`src/rtl/mm2s_rd_engine.sv`:
```
// mm2s_rd_engine
//   Upstream stage of the MM2S path. Accepts one transfer command (start
//   address, beat count), splits it into AXI4 INCR read bursts that never
//   exceed MAX_BURST beats or cross a 4 KB boundary, and keeps at most
//   MAX_OUTST bursts in flight. Returned read data is passed straight into
//   the downstream FIFO. The final beat of the transfer is tagged with
//   fifo_wlast.
//
// Ports
//   clk, rst                 clock, asynchronous active-high reset
//   cmd_valid/ready/addr/beats  transfer command (accepted only in IDLE)
//   m_axi_ar*                AXI4 read address channel (master side)
//   m_axi_r*                 AXI4 read data channel (master side)
//   fifo_full                FIFO back-pressure
//   fifo_wr_en/wdata/wlast   FIFO write port (combinational from R)
//   busy                     command in progress
//   done                     one-cycle completion pulse
//   err                      sticky error status of the last command
module mm2s_rd_engine #(
    parameter int AW        = 32,
    parameter int DW        = 64,
    parameter int LEN_W     = 16,
    parameter int MAX_BURST = 16,
    parameter int MAX_OUTST = 2
) (
    input  logic             clk,
    input  logic             rst,
    input  logic             cmd_valid,
    output logic             cmd_ready,
    input  logic [AW-1:0]    cmd_addr,
    input  logic [LEN_W-1:0] cmd_beats,
    output logic [AW-1:0]    m_axi_araddr,
    output logic [7:0]       m_axi_arlen,
    output logic [2:0]       m_axi_arsize,
    output logic [1:0]       m_axi_arburst,
    output logic             m_axi_arvalid,
    input  logic             m_axi_arready,
    input  logic [DW-1:0]    m_axi_rdata,
    input  logic [1:0]       m_axi_rresp,
    input  logic             m_axi_rlast,
    input  logic             m_axi_rvalid,
    output logic             m_axi_rready,
    input  logic             fifo_full,
    output logic             fifo_wr_en,
    output logic [DW-1:0]    fifo_wdata,
    output logic             fifo_wlast,
    output logic             busy,
    output logic             done,
    output logic             err
);

    localparam int BPB = DW / 8;
    localparam int BSH = $clog2(BPB);
    localparam int PW  = (MAX_OUTST > 1) ? $clog2(MAX_OUTST) : 1;
    localparam int OW  = $clog2(MAX_OUTST + 1);
    localparam int CW  = (LEN_W > 13) ? LEN_W : 13;

    typedef enum logic [1:0] {S_IDLE, S_ISSUE, S_DRAIN, S_DONE} state_t;

    state_t            state_q, state_d;
    logic              init_q, init_d;
    logic [AW-1:0]     addr_q, addr_d;
    logic [LEN_W-1:0]  ar_rem_q, ar_rem_d;
    logic [LEN_W-1:0]  rx_rem_q, rx_rem_d;
    logic [OW-1:0]     outst_q, outst_d;
    logic [PW-1:0]     wptr_q, wptr_d;
    logic [PW-1:0]     rptr_q, rptr_d;
    logic [8:0]        blq_q [MAX_OUTST];
    logic [8:0]        blq_d [MAX_OUTST];
    logic              err_flag_q, err_flag_d;
    logic              err_q, err_d;

    logic              accept, ar_hs, r_hs, pop;
    logic [CW-1:0]     bnd_beats, min_c;
    logic [8:0]        blen;
    logic [8:0]        head;
    logic              head_eob;
    logic [AW-1:0]     ar_step;

    function automatic logic [PW-1:0] ptr_inc(input logic [PW-1:0] p);
        if (p == PW'(MAX_OUTST - 1)) return '0;
        return p + 1'b1;
    endfunction

    // Burst length: remaining beats, clipped to MAX_BURST and to the beats
    // left before the next 4 KB boundary.
    always_comb begin
        bnd_beats = CW'((13'd4096 - {1'b0, addr_q[11:0]}) >> BSH);
        min_c     = CW'(ar_rem_q);
        if (min_c > CW'(MAX_BURST)) min_c = CW'(MAX_BURST);
        if (min_c > bnd_beats)      min_c = bnd_beats;
    end

    assign blen     = 9'(min_c);
    assign ar_step  = AW'(blen) << BSH;
    assign head     = blq_q[rptr_q];
    assign head_eob = (head == 9'd1);

    assign cmd_ready     = init_q && (state_q == S_IDLE);
    assign accept        = cmd_valid && cmd_ready;
    assign busy          = (state_q == S_ISSUE) || (state_q == S_DRAIN);
    assign done          = (state_q == S_DONE);
    assign err           = err_q;

    assign m_axi_arvalid = (state_q == S_ISSUE) && (outst_q < OW'(MAX_OUTST));
    assign m_axi_araddr  = addr_q;
    // Outside ISSUE ar_rem is 0 and blen collapses to 0; keep arlen at 0 then.
    assign m_axi_arlen   = (blen == 9'd0) ? 8'd0 : 8'(blen - 9'd1);
    assign m_axi_arsize  = 3'(BSH);
    assign m_axi_arburst = 2'b01;
    assign ar_hs         = m_axi_arvalid && m_axi_arready;

    assign m_axi_rready  = busy && !fifo_full;
    assign r_hs          = m_axi_rvalid && m_axi_rready;
    assign fifo_wr_en    = r_hs;
    assign fifo_wdata    = r_hs ? m_axi_rdata : '0;
    assign fifo_wlast    = r_hs && (rx_rem_q == LEN_W'(1));
    assign pop           = r_hs && (outst_q != '0) && head_eob;

    always_comb begin
        state_d    = state_q;
        init_d     = 1'b1;
        addr_d     = addr_q;
        ar_rem_d   = ar_rem_q;
        rx_rem_d   = rx_rem_q;
        outst_d    = outst_q;
        wptr_d     = wptr_q;
        rptr_d     = rptr_q;
        blq_d      = blq_q;
        err_flag_d = err_flag_q;
        err_d      = err_q;

        // Expected-beat queue: pushed in AR issue order, head counts down.
        if (ar_hs) begin
            blq_d[wptr_q] = blen;
            wptr_d        = ptr_inc(wptr_q);
        end

        if (r_hs) begin
            if (rx_rem_q != '0) rx_rem_d = rx_rem_q - 1'b1;
            if (m_axi_rresp != 2'b00) err_flag_d = 1'b1;
            if (outst_q == '0) begin
                // Data with no burst outstanding cannot be accounted for.
                err_flag_d = 1'b1;
            end else begin
                if (m_axi_rlast != head_eob) err_flag_d = 1'b1;
                if (head_eob) rptr_d = ptr_inc(rptr_q);
                else          blq_d[rptr_q] = head - 9'd1;
            end
        end

        if (ar_hs && !pop)      outst_d = outst_q + 1'b1;
        else if (!ar_hs && pop) outst_d = outst_q - 1'b1;

        case (state_q)
            S_IDLE: begin
                if (accept) begin
                    addr_d     = cmd_addr & ~AW'(BPB - 1);
                    ar_rem_d   = cmd_beats;
                    rx_rem_d   = cmd_beats;
                    err_flag_d = 1'b0;
                    err_d      = 1'b0;
                    state_d    = (cmd_beats == '0) ? S_DONE : S_ISSUE;
                end
            end
            S_ISSUE: begin
                if (ar_hs) begin
                    addr_d   = addr_q + ar_step;
                    ar_rem_d = ar_rem_q - LEN_W'(blen);
                    if (ar_rem_d == '0) state_d = S_DRAIN;
                end
            end
            S_DRAIN: begin
                if ((rx_rem_q == '0) && (outst_q == '0)) state_d = S_DONE;
            end
            S_DONE:  state_d = S_IDLE;
            default: state_d = S_IDLE;
        endcase

        // err is published on entry to DONE and held until the next accept.
        if ((state_d == S_DONE) && (state_q != S_DONE)) err_d = err_flag_d;
    end

    always_ff @(posedge clk or posedge rst) begin
        if (rst) begin
            state_q    <= S_IDLE;
            init_q     <= 1'b0;
            addr_q     <= '0;
            ar_rem_q   <= '0;
            rx_rem_q   <= '0;
            outst_q    <= '0;
            wptr_q     <= '0;
            rptr_q     <= '0;
            err_flag_q <= 1'b0;
            err_q      <= 1'b0;
            for (int i = 0; i < MAX_OUTST; i++) blq_q[i] <= '0;
        end else begin
            state_q    <= state_d;
            init_q     <= init_d;
            addr_q     <= addr_d;
            ar_rem_q   <= ar_rem_d;
            rx_rem_q   <= rx_rem_d;
            outst_q    <= outst_d;
            wptr_q     <= wptr_d;
            rptr_q     <= rptr_d;
            err_flag_q <= err_flag_d;
            err_q      <= err_d;
            blq_q      <= blq_d;
        end
    end

endmodule
```
`config.mk`:
```
export PLATFORM = asap7
export DESIGN_NAME = mm2s_rd_engine
export DESIGN_NICKNAME = d
export VERILOG_FILES = /design/src/rtl/mm2s_rd_engine.sv
export SDC_FILE = /design/constraint.sdc
export NUM_CORES = 1
export LEC_CHECK = 0
export ABC_AREA = 1
export BUFFER_PORTS_ARGS = -buffer_cell BUFx2_ASAP7_75t_R
export CAP_MARGIN = 10
export CORE_MARGIN = 1
export CORE_UTILIZATION = 30
export CORNER = BC
export DETAILED_ROUTE_END_ITERATION = 7
export PLACE_DENSITY = 0.58
export SYNTH_ARGS = -nofsm -noshare
export SYNTH_HDL_FRONTEND = slang
export SYNTH_SLANG_ARGS = --single-unit
```
`constraint.sdc`:
```
# times in ps, capacitances in fF
create_clock -name clk -period 600 [get_ports clk]
set_input_delay 30 -clock clk [delete_from_list [all_inputs] [get_ports clk]]
set_output_delay 30 -clock clk [all_outputs]
set_load 3 [all_outputs]
```
==> results of run 1 <==
cells in the mapped netlist, drive strengths merged:
master	instances	area, µm²
AND2	114	9.973
INV	113	5.045
DFFASRHQN	88	33.36
AO21	77	6.751
NOR2	69	6.211
NAND2	62	5.890
BUF	52	4.068
AND3	42	3.674
OA21	42	4.287
OAI21	41	4.782
AO32	31	3.616
XOR2	29	4.666
AOI21	23	2.683
NAND3	12	2.056
OR2	11	0.9623
AND4	9	0.9185
AOI22	8	1.166
OAI22	8	1.166
XNOR2	8	1.283
AND5	7	0.8165
AO22	6	0.7873
NOR3	6	1.225
AO221	4	0.5832
OA22	4	0.5832
OR4	4	0.4082
OR3	3	0.2770
OR5	3	0.3499
FA	2	0.4082
AOI211	1	0.1750
AOI221	1	0.2041
MAJ	1	0.1312
OA211	1	0.1166
TIEHI	1	0.04374
TIELO	1	0.04374
metrics by stage:
step           utilization  hold slack (ps)  instance area [µm²]  total power, µW
2_1_floorplan            -            32.32                113.0            382.7
3_3_place_gp        0.3612            37.47                129.8            417.9
3_5_place_dp        0.3612            37.46                129.8            418.9
4_1_cts             0.3686            1.264                132.4            550.6
5_1_grt             0.3686           0.1224                132.4            565.7
6_report            0.3686            2.682                132.4            548.0
cell type report:
class,count,area (µm²)
clock inverters,2,0.1750
well taps,140,4.082
clock buffers,14,1.385
fillers,1861,226.8
tie cells,101,4.418
multi-input cells,629,66.15
flip-flops and latches,88,33.36
repair buffers,243,17.80
inverters,113,5.059
routing by layer:
| metal | share of wire | track usage | vias up | routed length (µm) |
|---|---|---|---|---|
| M3 | 0.47 | 0.1491 | 522 | 1301 |
| M5 | 0.039 | 0.02246 | 0 | 107 |
| M7 | 0 | 0 | - | 0 |
| M4 | 0.091 | 0.02023 | 117 | 249 |
| M2 | 0.40 | 0.1703 | 4775 | 1091 |
| M1 | - | - | 3448 | - |
| M6 | 0 | 0 | 0 | 0 |
power breakdown:
group          total (µW)  internal (µW)  switching (µW)
clock                 131           53.8            77.6
combinational         197            104            93.0
sequential            220            198            21.4
worst min-delay path: stages:
cell and delay [ps]:
BUFx2 10, BUFx2 13, AOI21x1 8, AOI22x1 7
cell families (layout without fill, tap and decap cells):
group / after synthesis / after routing / share of synthesized area
adders and majority gates: 3 / 3 / 0.004962
other: 2 / 101 / 0.0008047
DFF: 88 / 88 / 0.3069
and+or+nand+nor: 342 / 342 / 0.3014
xor gates and xnor gates: 37 / 37 / 0.05472
buffers and inverters: 165 / 372 / 0.08383
AOI/OAI and AO/OA: 247 / 247 / 0.2475
registers in the layout (all words and copies together), names as in the netlist:
register and count:
m_axi_araddr 29, blq_q 18, ar_rem_q 16, rx_rem_q 16, outst_q 2, state_q 2
err 1, err_flag_q 1, init_q 1, rptr_q 1, wptr_q 1
worst max path at each step:
stage | start | to | slack [ps] | cells past startpoint
final | m_axi_araddr[3] | state_q[0] | 116 | 19
after global routing | m_axi_araddr[3] | state_q[0] | 98 | 19
after CTS | m_axi_araddr[3] | state_q[0] | 115 | 19
after detailed placement | m_axi_araddr[3] | state_q[0] | 121 | 19
after global placement | m_axi_araddr[3] | state_q[0] | 121 | 19
after floorplan | ar_rem_q[5] | state_q[0] | 188 | 22
==> results by group, run 1 <==
Worst setup path
  • R2r worst-path depth: 19
  • Worst setup SP type: flop
  • Most common cell on crit path: NAND2x1
  • Buf/Inv on CP: 1
  • CP required: 636 ps
  • R2R Setup Slk: 116 ps
  • Setup crit end kind: flop
  • Worst Path Max Fanout: 10
  • Critical path type: flop to flop
  • Critical R2R Launch: m_axi_araddr[3]
  • Critical path arrival: 519 ps
  • Critical path's largest stage delay: 68 ps
  • Worst path top cell family by delay: simple AND/OR/NAND/NOR gates
  • Critical Path, Cell by Cell: NAND2x2, NOR2x1, AND2x2, NAND2x1, AND4x1, OAI21x1, NAND2x1, NAND2x2, FAx1, INVx1, NAND2x1, AO21x1, XOR2x2, NOR2x1, NAND2x1, NOR3x1, NAND3x1, OAI21x1, NAND2x2
  • FF-to-FF End: state_q[0]
  • Crit-path slowest cell: DFFASRHQNx1

Synth
  • Syn Area/Cell: 0.1230 µm²
  • Yosys warning total: 1
  • Synth Register Bits: 88
  • Yosys cell types: 45
  • Gate count after technology mapping: 884
  • Register area share after synthesis: 0.3069
  • Mapped Area: 108.7 µm²

CTS
  • Clk Latency, worst-skew pair: 51 ps
  • Inserted Clock Buffers: 9
  • Post-CTS setup buffers: 0
  • CTS HTree Levels: 3
  • Clock tree root buffer cell: BUFx4
  • Hold Buf Count CTS: 15
  • CTS clk-pin slew, worst paths: 22 ps
  • # clock sinks: 88
  • Clock tree from TritonCTS: done
  • Post-CTS resize count: 0
  • CTS max path bufs: 2

Detailed routing
  • Post-Route WL: 2749 µm
  • Drt pass-1 iters: 4
  • Routed via count: 8,862
  • DRC: 0
  • DRT iter0 DRCs: 200
  • Antenna Nets Post-Route: 0
  • Drt via density: 6.663
  • Wirelength per Cell: 2.067 µm

Global routing
  • Largest net degree at the start of global routing: 68
  • Global-route wire length before repair: 4224 µm
  • Vias in the first global route: 8,359
  • GRT Residual Overflow: 0
  • Gr usage total: 0.07427

STA
  • Final Hold Vio Count: 0
  • RSZ-0062 raised after global routing: no
  • Tcrit/Tclk final: 0.8060
  • Least-Margin Pin Slew: 186.0 ps
  • Skew final: 4.203 ps
  • Crit path time final: 483.6 ps
  • Slew HR: 0.4186
  • Final Max Tran Viols: 0
  • Final setup TNS: 0 ps
  • Worst Setup Slack, final: 116.4 ps
  • Final setup vio count: 0
  • Max Clock Freq: 2.068 GHz

Cells and area
  • Most frequent cells in the layout: 241 x BUFx2, 114 x AND2x2, 105 x INVx1
  • N_diodes: 0
  • Non-Filler Instances: 1,330
  • Fraction of layout cells with a size suffix above 1: 0.4134
  • Layout area overhead: 21.82%
  • Nets: 1,308
  • Most common cell after layout, fill and taps aside: BUFx2

Die
  • Die width: 21.04 µm
  • Site Rows: 70
  • Initial core utilization: 0.3026
  • Total core area: 359.3 µm²
  • # IOs: 238
  • Die Area: 442.5 µm²
  • Height of the die: 21.04 µm

Placement
  • GPL Wtd Cong: 0.5548
  • Place WS: 120.9 ps
  • IO buf count: 222
  • Placed insts: 1,299
  • Post-DP HPWL: 2095 µm

Status
  • Status: completed

Power
  • Static leakage: 0.08188 µW
  • VDD IR max: 1.376 mV
  • Pwr dens: 4138 nW/µm²

Min path
  • Hold path depth: 4
  • Hold Crit Start: cmd_addr[14]
  • Hold endpoint: m_axi_araddr[14]
  • Hold crit path type: primary input to flop

Run
  • Max Cap Viol: 0
Power figures use the tool's default switching activity.
==> run 2, diff against run 1 <==
Clock period 600 ps to 487 ps, I/O delays scaled along.
==> run 2 against run 1 <==
Against the previous run:
- register-to-register slack lost 88 ps
- sequential power is 22% higher
- via count up 2.5%
==> results by group, run 2 (same netlist as run 1, synthesis figures left out) <==
Status
  • Status: completed (unchanged)

Worst setup path
  • Critical path arrival: 495 ps (was 519 ps)
  • Worst setup SP type: flop (unchanged)
  • Setup crit end kind: flop (unchanged)
  • Critical R2R Launch: ar_rem_q[9] (was m_axi_araddr[3])
  • R2R Setup Slk: 29 ps (was 116 ps)
  • Worst Path Max Fanout: 9 (was 10)
  • Critical path type: flop to flop (unchanged)
  • CP required: 523 ps (was 636 ps)
  • FF-to-FF End: state_q[0] (unchanged)
  • R2r worst-path depth: 21 (was 19)
  • Worst setup startpoint: ar_rem_q[9] (was m_axi_araddr[3])

STA
  • Final Max Tran Viols: 0 (unchanged)
  • Crit path time final: 458.3 ps (was 483.6 ps)
  • Max Clock Freq: 2.182 GHz (was 2.068 GHz)
  • Final Hold Vio Count: 0 (unchanged)
  • Least-Margin Pin Slew: 234.0 ps (was 186.0 ps)
  • Final setup vio count: 0 (unchanged)
  • RSZ-0062 raised after global routing: no (unchanged)
  • Skew final: 4.556 ps (was 4.203 ps)
  • Worst hold-check slack: 2.188 ps (was 2.682 ps)
  • Tcrit/Tclk final: 0.9411 (was 0.8060)
  • Final setup TNS: 0 ps (unchanged)
  • Slew HR: 0.2686 (was 0.4186)

Detailed routing
  • Drt pass-1 iters: 4 (unchanged)
  • DRC: 0 (unchanged)
  • Post-Route WL: 2776 µm (was 2749 µm)
  • Routed wl M4: 261 µm (was 249 µm)
  • Antenna Nets Post-Route: 0 (unchanged)
  • DRT iter0 DRCs: 203 (was 200)
  • Routed via count: 9,080 (was 8,862)
  • Wirelength per Cell: 2.016 µm (was 2.067 µm)
  • Wl on M2: 1086 µm (was 1091 µm)
  • Drt via density: 6.594 (was 6.663)
  • M3 Wirelength: 1315 µm (was 1301 µm)

CTS
  • Inserted Clock Buffers: 9 (unchanged)
  • CTS HTree Levels: 3 (unchanged)
  • # clock sinks: 88 (unchanged)
  • CTS clk-pin slew, worst paths: 20 ps (was 22 ps)
  • Post-CTS setup buffers: 0 (unchanged)
  • Clock tree root buffer cell: BUFx4 (unchanged)
  • Clock tree from TritonCTS: done (unchanged)
  • Clk Latency, worst-skew pair: 52 ps (was 51 ps)
  • CTS max path bufs: 2 (unchanged)

Run
  • Max Cap Viol: 0 (unchanged)

Die
  • Total core area: 359.3 µm² (unchanged)
  • Site Rows: 70 (unchanged)
  • # IOs: 238 (unchanged)
  • Initial core utilization: 0.3026 (unchanged)
  • Die width: 21.04 µm (unchanged)
  • Die Area: 442.5 µm² (unchanged)
  • Height of the die: 21.04 µm (unchanged)

Global routing
  • Vias in the first global route: 8,425 (was 8,359)
  • GRT Residual Overflow: 0 (unchanged)
  • Global-route wire length before repair: 4269 µm (was 4224 µm)
  • Gr usage total: 0.07529 (was 0.07427)
  • Largest net degree at the start of global routing: 68 (unchanged)

Power
  • VDD IR max: 1.855 mV (was 1.376 mV)
  • Static leakage: 0.08486 µW (was 0.08188 µW)
  • Pwr dens: 5109 nW/µm² (was 4138 nW/µm²)
  • Power, Total: 695.6 µW (was 548.0 µW)

Min path
  • Hold crit path type: primary input to flop (unchanged)
  • Hold path depth: 4 (unchanged)
  • Hold endpoint: rx_rem_q[11] (was m_axi_araddr[14])
  • Hold Crit Start: cmd_beats[11] (was cmd_addr[14])

Placement
  • Placed insts: 1,307 (was 1,299)
  • Post-DP HPWL: 2111 µm (was 2095 µm)
  • IO buf count: 222 (unchanged)
  • GPL Wtd Cong: 0.5613 (was 0.5548)

Cells and area
  • Most frequent cells in the layout: 277 x BUFx2, 114 x AND2x2, 105 x INVx1 (was 241 x BUFx2, 114 x AND2x2, 105 x INVx1)
  • N_diodes: 0 (unchanged)
  • Fraction of layout cells with a size suffix above 1: 0.4357 (was 0.4134)
  • Layout area overhead: 25.23% (was 21.82%)
  • Nets: 1,355 (was 1,308)
  • Register area: 33.36 µm² (unchanged)
  • Most common cell after layout, fill and taps aside: BUFx2 (unchanged)
  • Non-Filler Instances: 1,377 (was 1,330)
  • Area of the multi-input gates: 66.15 µm² (unchanged)
  • Max reg flops: 29 (unchanged)
  • Fillcell total: 1,880 (was 1,861)
## run 2: changes by cell type in the layout (fill, tap and decap cells not counted)
cell    previous run  this run
BUFx2            241       277
BUFx3              6        14
INVx3              0         2
BUFx12             0         1
## run 2: routing by layer
metal,vias to the layer above,share of wire,track usage
M4,125,0.094,0.02549
M5,0,0.040,0.02014
M6,0,0,0
M1,3541,-,-
M7,-,0,0
M2,4862,0.39,0.1691
M3,552,0.47,0.1523
## run 2: per-stage QoR
| step | worst slack (ps) | util | instance area, µm² |
|---|---|---|---|
| final | 28.67 | 0.3789 | 136.1 |
| after global routing | 8.585 | 0.3789 | 136.1 |
| after CTS | 29.08 | 0.3783 | 135.9 |
| after detailed placement | 33.32 | 0.3632 | 130.5 |
| after global placement | 34.31 | 0.3632 | 130.5 |
| after floorplan | 75.14 | - | 113.0 |
## run 2: worst max path at each step
stage	to	slack, ps	depth (start not counted)
2_1_floorplan	state_q[0]	75	22
3_3_place_gp	state_q[0]	34	21
3_5_place_dp	state_q[0]	33	21
4_1_cts	state_q[0]	29	21
5_1_grt	state_q[0]	9	21
6_report	state_q[0]	29	21
## run 2: final cells by class
class,instances,share of cell area
clock buffer,12,0.01028
tap,140,0.02999
timing repair buffer,290,0.1568
sequential,88,0.2450
tie,101,0.03245
inverter,113,0.03716
multi-input combinational,629,0.4859
clock inverter,4,0.002356
## run 2: what timing repair did
action	CTS	global route
setup endpoints to repair	0	0
hold buffers	51	3
resized for setup	0	0
hold endpoints to repair	46	3
## run 2: worst max-delay path, cell delays in order (launching register included)
cell and delay [ps]:
DFFASRHQNx1 70, NAND2x2 19, NOR2x2 10, NAND2x2 15
NOR3x2 18, NAND3x1 22, NAND2x1 15, AOI21x1 12
OAI21x1 30, NAND3x2 26, NAND2x2 21, FAx1 33
INVx1 18, NAND2x1 14, AO21x1 15, XOR2x2 25
NOR2x1 10, NAND2x1 11, NOR3x1 12, NAND3x1 17
OAI21x1 13, NAND2x2 11
## run 2: report_power, final
part / switching (µW) / total [µW] / internal [µW] / leakage, µW
combinational: 119 / 252 / 133 / 0.0736
sequential: 23.6 / 268 / 245 / 0.00987
clock: 100 / 175 / 74.5 / 0.00134
==> run 3, diff against run 2 <==
Settings changed: ABC_AREA 1 to unset.
==> run 3 against run 2 <==
Against the previous run:
- worst hold slack got worse by 0.54 ps
- first-iteration DRC count rose by 12%
- core utilization decreased by 0.37 points
- die area fell by 1.8%
- power grew 50%
- combinational power grew 100%
==> results by group, run 3 <==
Synth
  • Syn Area/Cell: 0.1255 µm² (was 0.1230 µm²)
  • Cell with the most instances after synthesis: AND3x1 (was AND2x2)
  • Mapped Area: 106.6 µm² (was 108.7 µm²)
  • Top-area cell type share of the netlist area: 0.3130 (was 0.3069)
  • Synth cell count leaders: 124 x AND3x1, 88 x DFFASRHQNx1, 73 x INVx1, 70 x AO21x1, 67 x BUFx2 (was 114 x AND2x2, 106 x INVx1, 88 x DFFASRHQNx1, 76 x AO21x1, 66 x NOR2x1)
  • Yosys cell types: 47 (was 45)
  • Cell taking the most area after synthesis: DFFASRHQNx1 (unchanged)
  • Top FF cell, synth: DFFASRHQNx1 (unchanged)
  • Yosys warning total: 1 (unchanged)
  • Gate count after technology mapping: 849 (was 884)
  • Async SR Flop Fraction: 1.000 (unchanged)
  • Synth top area cells: DFFASRHQNx1 31%, AND3x1 10%, AO21x1 5.7% (was DFFASRHQNx1 31%, AND2x2 9.2%, AO21x1 6.1%)
  • Synth Register Bits: 88 (unchanged)
  • Register area share after synthesis: 0.3130 (was 0.3069)

CTS
  • # clock sinks: 88 (unchanged)
  • CTS max path bufs: 2 (unchanged)
  • Post-CTS setup buffers: 0 (unchanged)
  • Clock tree from TritonCTS: done (unchanged)
  • Inserted Clock Buffers: 9 (unchanged)
  • Clk Latency, worst-skew pair: 50 ps (was 52 ps)
  • Clock tree root buffer cell: BUFx4 (unchanged)
  • CTS clk-pin slew, worst paths: 21 ps (was 20 ps)
  • CTS HTree Levels: 3 (unchanged)

Worst setup path
  • Critical R2R Launch: ar_rem_q[8] (was ar_rem_q[9])
  • Worst setup startpoint: ar_rem_q[8] (was ar_rem_q[9])
  • Worst setup SP type: flop (unchanged)
  • Setup crit end kind: flop (unchanged)
  • Critical path arrival: 490 ps (was 495 ps)
  • Critical path type: flop to flop (unchanged)
  • R2r worst-path depth: 16 (was 21)
  • Worst Path Max Fanout: 10 (was 9)
  • CP required: 523 ps (about the same)

Cells and area
  • Max reg flops: 29 (unchanged)
  • Layout area overhead: 23.27% (was 25.23%)
  • Fraction of layout cells with a size suffix above 1: 0.3993 (was 0.4357)
  • Nets: 1,280 (was 1,355)
  • Most frequent cells in the layout: 257 x BUFx2, 124 x AND3x1, 92 x TIEHIx1 (was 277 x BUFx2, 114 x AND2x2, 105 x INVx1)
  • Most common cell after layout, fill and taps aside: BUFx2 (unchanged)
  • N_diodes: 0 (unchanged)

STA
  • RSZ-0062 raised after global routing: no (unchanged)
  • Slew HR: 0.2746 (was 0.2686)
  • Final setup TNS: 0 ps (unchanged)
  • Final Max Tran Viols: 0 (unchanged)
  • Worst Setup Slack, final: 33.18 ps (was 28.67 ps)
  • Tcrit/Tclk final: 0.9319 (was 0.9411)
  • Final Hold Vio Count: 0 (unchanged)
  • Max Clock Freq: 2.204 GHz (was 2.182 GHz)
  • Skew final: 4.070 ps (was 4.556 ps)
  • Least-Margin Pin Slew: 232.1 ps (was 234.0 ps)
  • Final setup vio count: 0 (unchanged)
  • Crit path time final: 453.8 ps (was 458.3 ps)

Detailed routing
  • Antenna Nets Post-Route: 0 (unchanged)
  • Wl on M2: 1165 µm (was 1086 µm)
  • Routed via count: 9,444 (was 9,080)
  • Drt pass-1 iters: 4 (unchanged)
  • DRT iter0 DRCs: 227 (was 203)
  • M3 Wirelength: 1429 µm (was 1315 µm)
  • DRC: 0 (unchanged)
  • Wirelength per Cell: 2.307 µm (was 2.016 µm)
  • Routed wl M4: 345 µm (was 261 µm)
  • Post-Route WL: 2999 µm (was 2776 µm)
  • Drt via density: 7.265 (was 6.594)

Run
  • Max Cap Viol: 0 (unchanged)

Global routing
  • Largest net degree at the start of global routing: 67 (was 68)
  • Global-route wire length before repair: 4472 µm (was 4269 µm)
  • Vias in the first global route: 8,339 (was 8,425)
  • Gr usage total: 0.07970 (was 0.07529)
  • GRT Residual Overflow: 0 (unchanged)

Status
  • Status: completed (unchanged)

Die
  • Total core area: 350.1 µm² (was 359.3 µm²)
  • # IOs: 238 (unchanged)
  • Initial core utilization: 0.3044 (was 0.3026)
  • Height of the die: 20.85 µm (was 21.04 µm)
  • Site Rows: 69 (was 70)
  • Die Area: 434.6 µm² (was 442.5 µm²)
  • Die width: 20.85 µm (was 21.04 µm)

Power
  • Static leakage: 0.08180 µW (was 0.08486 µW)
  • Pwr dens: 7936 nW/µm² (was 5109 nW/µm²)
  • VDD IR max: 2.380 mV (was 1.855 mV)

Placement
  • Post-DP HPWL: 2244 µm (was 2111 µm)
  • GPL Wtd Cong: 0.5525 (was 0.5613)
  • Place WS: 40.37 ps (was 33.32 ps)
  • IO buf count: 222 (unchanged)

Min path
  • Hold Crit Start: cmd_beats[7] (was cmd_beats[11])
  • Hold crit path type: primary input to flop (unchanged)
  • Hold path depth: 4 (unchanged)
## run 3: changes by cell type in the layout (fill, tap and decap cells not counted), sizes merged, moves of 23 or more
cell   change
AND3      +84
AND2      -74
NOR2      -51
OR3       +47
INV       -42
AO32      -26
NAND2     -24
XNOR2     +24
XOR2      -24
OA211     +23
## run 3: worst paths after layout
kind / to / slack, ps
min in group asynchronous: err / 26
max reg2reg: state_q[1] / 33
max: state_q[1] / 33
min reg2reg: err_flag_q / 38
min: rx_rem_q[7] / 2
max in group asynchronous: m_axi_araddr[28] / 354
## run 3: layout make-up
type | instances | area, µm²
Multi-Input combinational cell | 612 | 64.33
Sequential cell | 88 | 33.36
Tie cell | 101 | 4.418
Clock buffer | 15 | 1.925
Tap cell | 138 | 4.024
Inverter | 74 | 3.266
Timing Repair Buffer | 271 | 19.97
Clock inverter | 1 | 0.07290
Fill cell | 1774 | 218.7
## run 3: layer usage
layer,part of all wire,track usage,vias up
M7,0,0,-
M6,0,0,0
M5,0.019,0.01481,0
M4,0.12,0.02671,57
M3,0.48,0.1604,586
M2,0.39,0.1855,5280
M1,-,-,3521
## run 3: logic make-up after synthesis
family,Yosys count,share of synthesized area
xor+xnor,37,0.05568
buf+inv,147,0.08250
other cells,2,0.0008209
compound gates,230,0.2453
simple gates,337,0.2914
fa+ha+maj,8,0.01122
flops,88,0.3130
## run 3: through the flow
stage	util	area, µm²	hold slack [ps]	power [µW]	cells
3_5_place_dp	0.3624	126.9	38.02	850.8	1250
6_report	0.3752	131.4	1.646	1043	1300
4_1_cts	0.3746	131.1	0.1487	1045	1297
3_3_place_gp	0.3624	126.9	37.63	848.4	1250
2_1_floorplan	-	110.9	25.13	781.9	948
5_1_grt	0.3752	131.4	0.4081	1077	1300
## run 3: power breakdown
part           leakage, µW  switching [µW]  internal [µW]
logic               0.0697             248            266
clock network      0.00161            94.6           98.4
registers           0.0105            50.3            285
total               0.0818             392            650
## run 3: critical path: stages, from the launching register on
cell and delay, ps:
DFFASRHQNx1 58, AND4x1 37, AND5x1 36, AO21x1 18, AND3x4 21, AO22x2 28
NAND2x2 19, AOI21x1 22, INVx1 29, FAx1 33, INVx1 9, OA31x2 20
OA22x2 19, XOR2x2 25, AND4x1 22, AND4x1 27, OR3x1 14
## run 3: what timing repair did
item,in CTS,in global routing
resized for setup,0,0
hold endpoints to repair,30,3
setup endpoints to repair,0,0
hold buffers,31,3
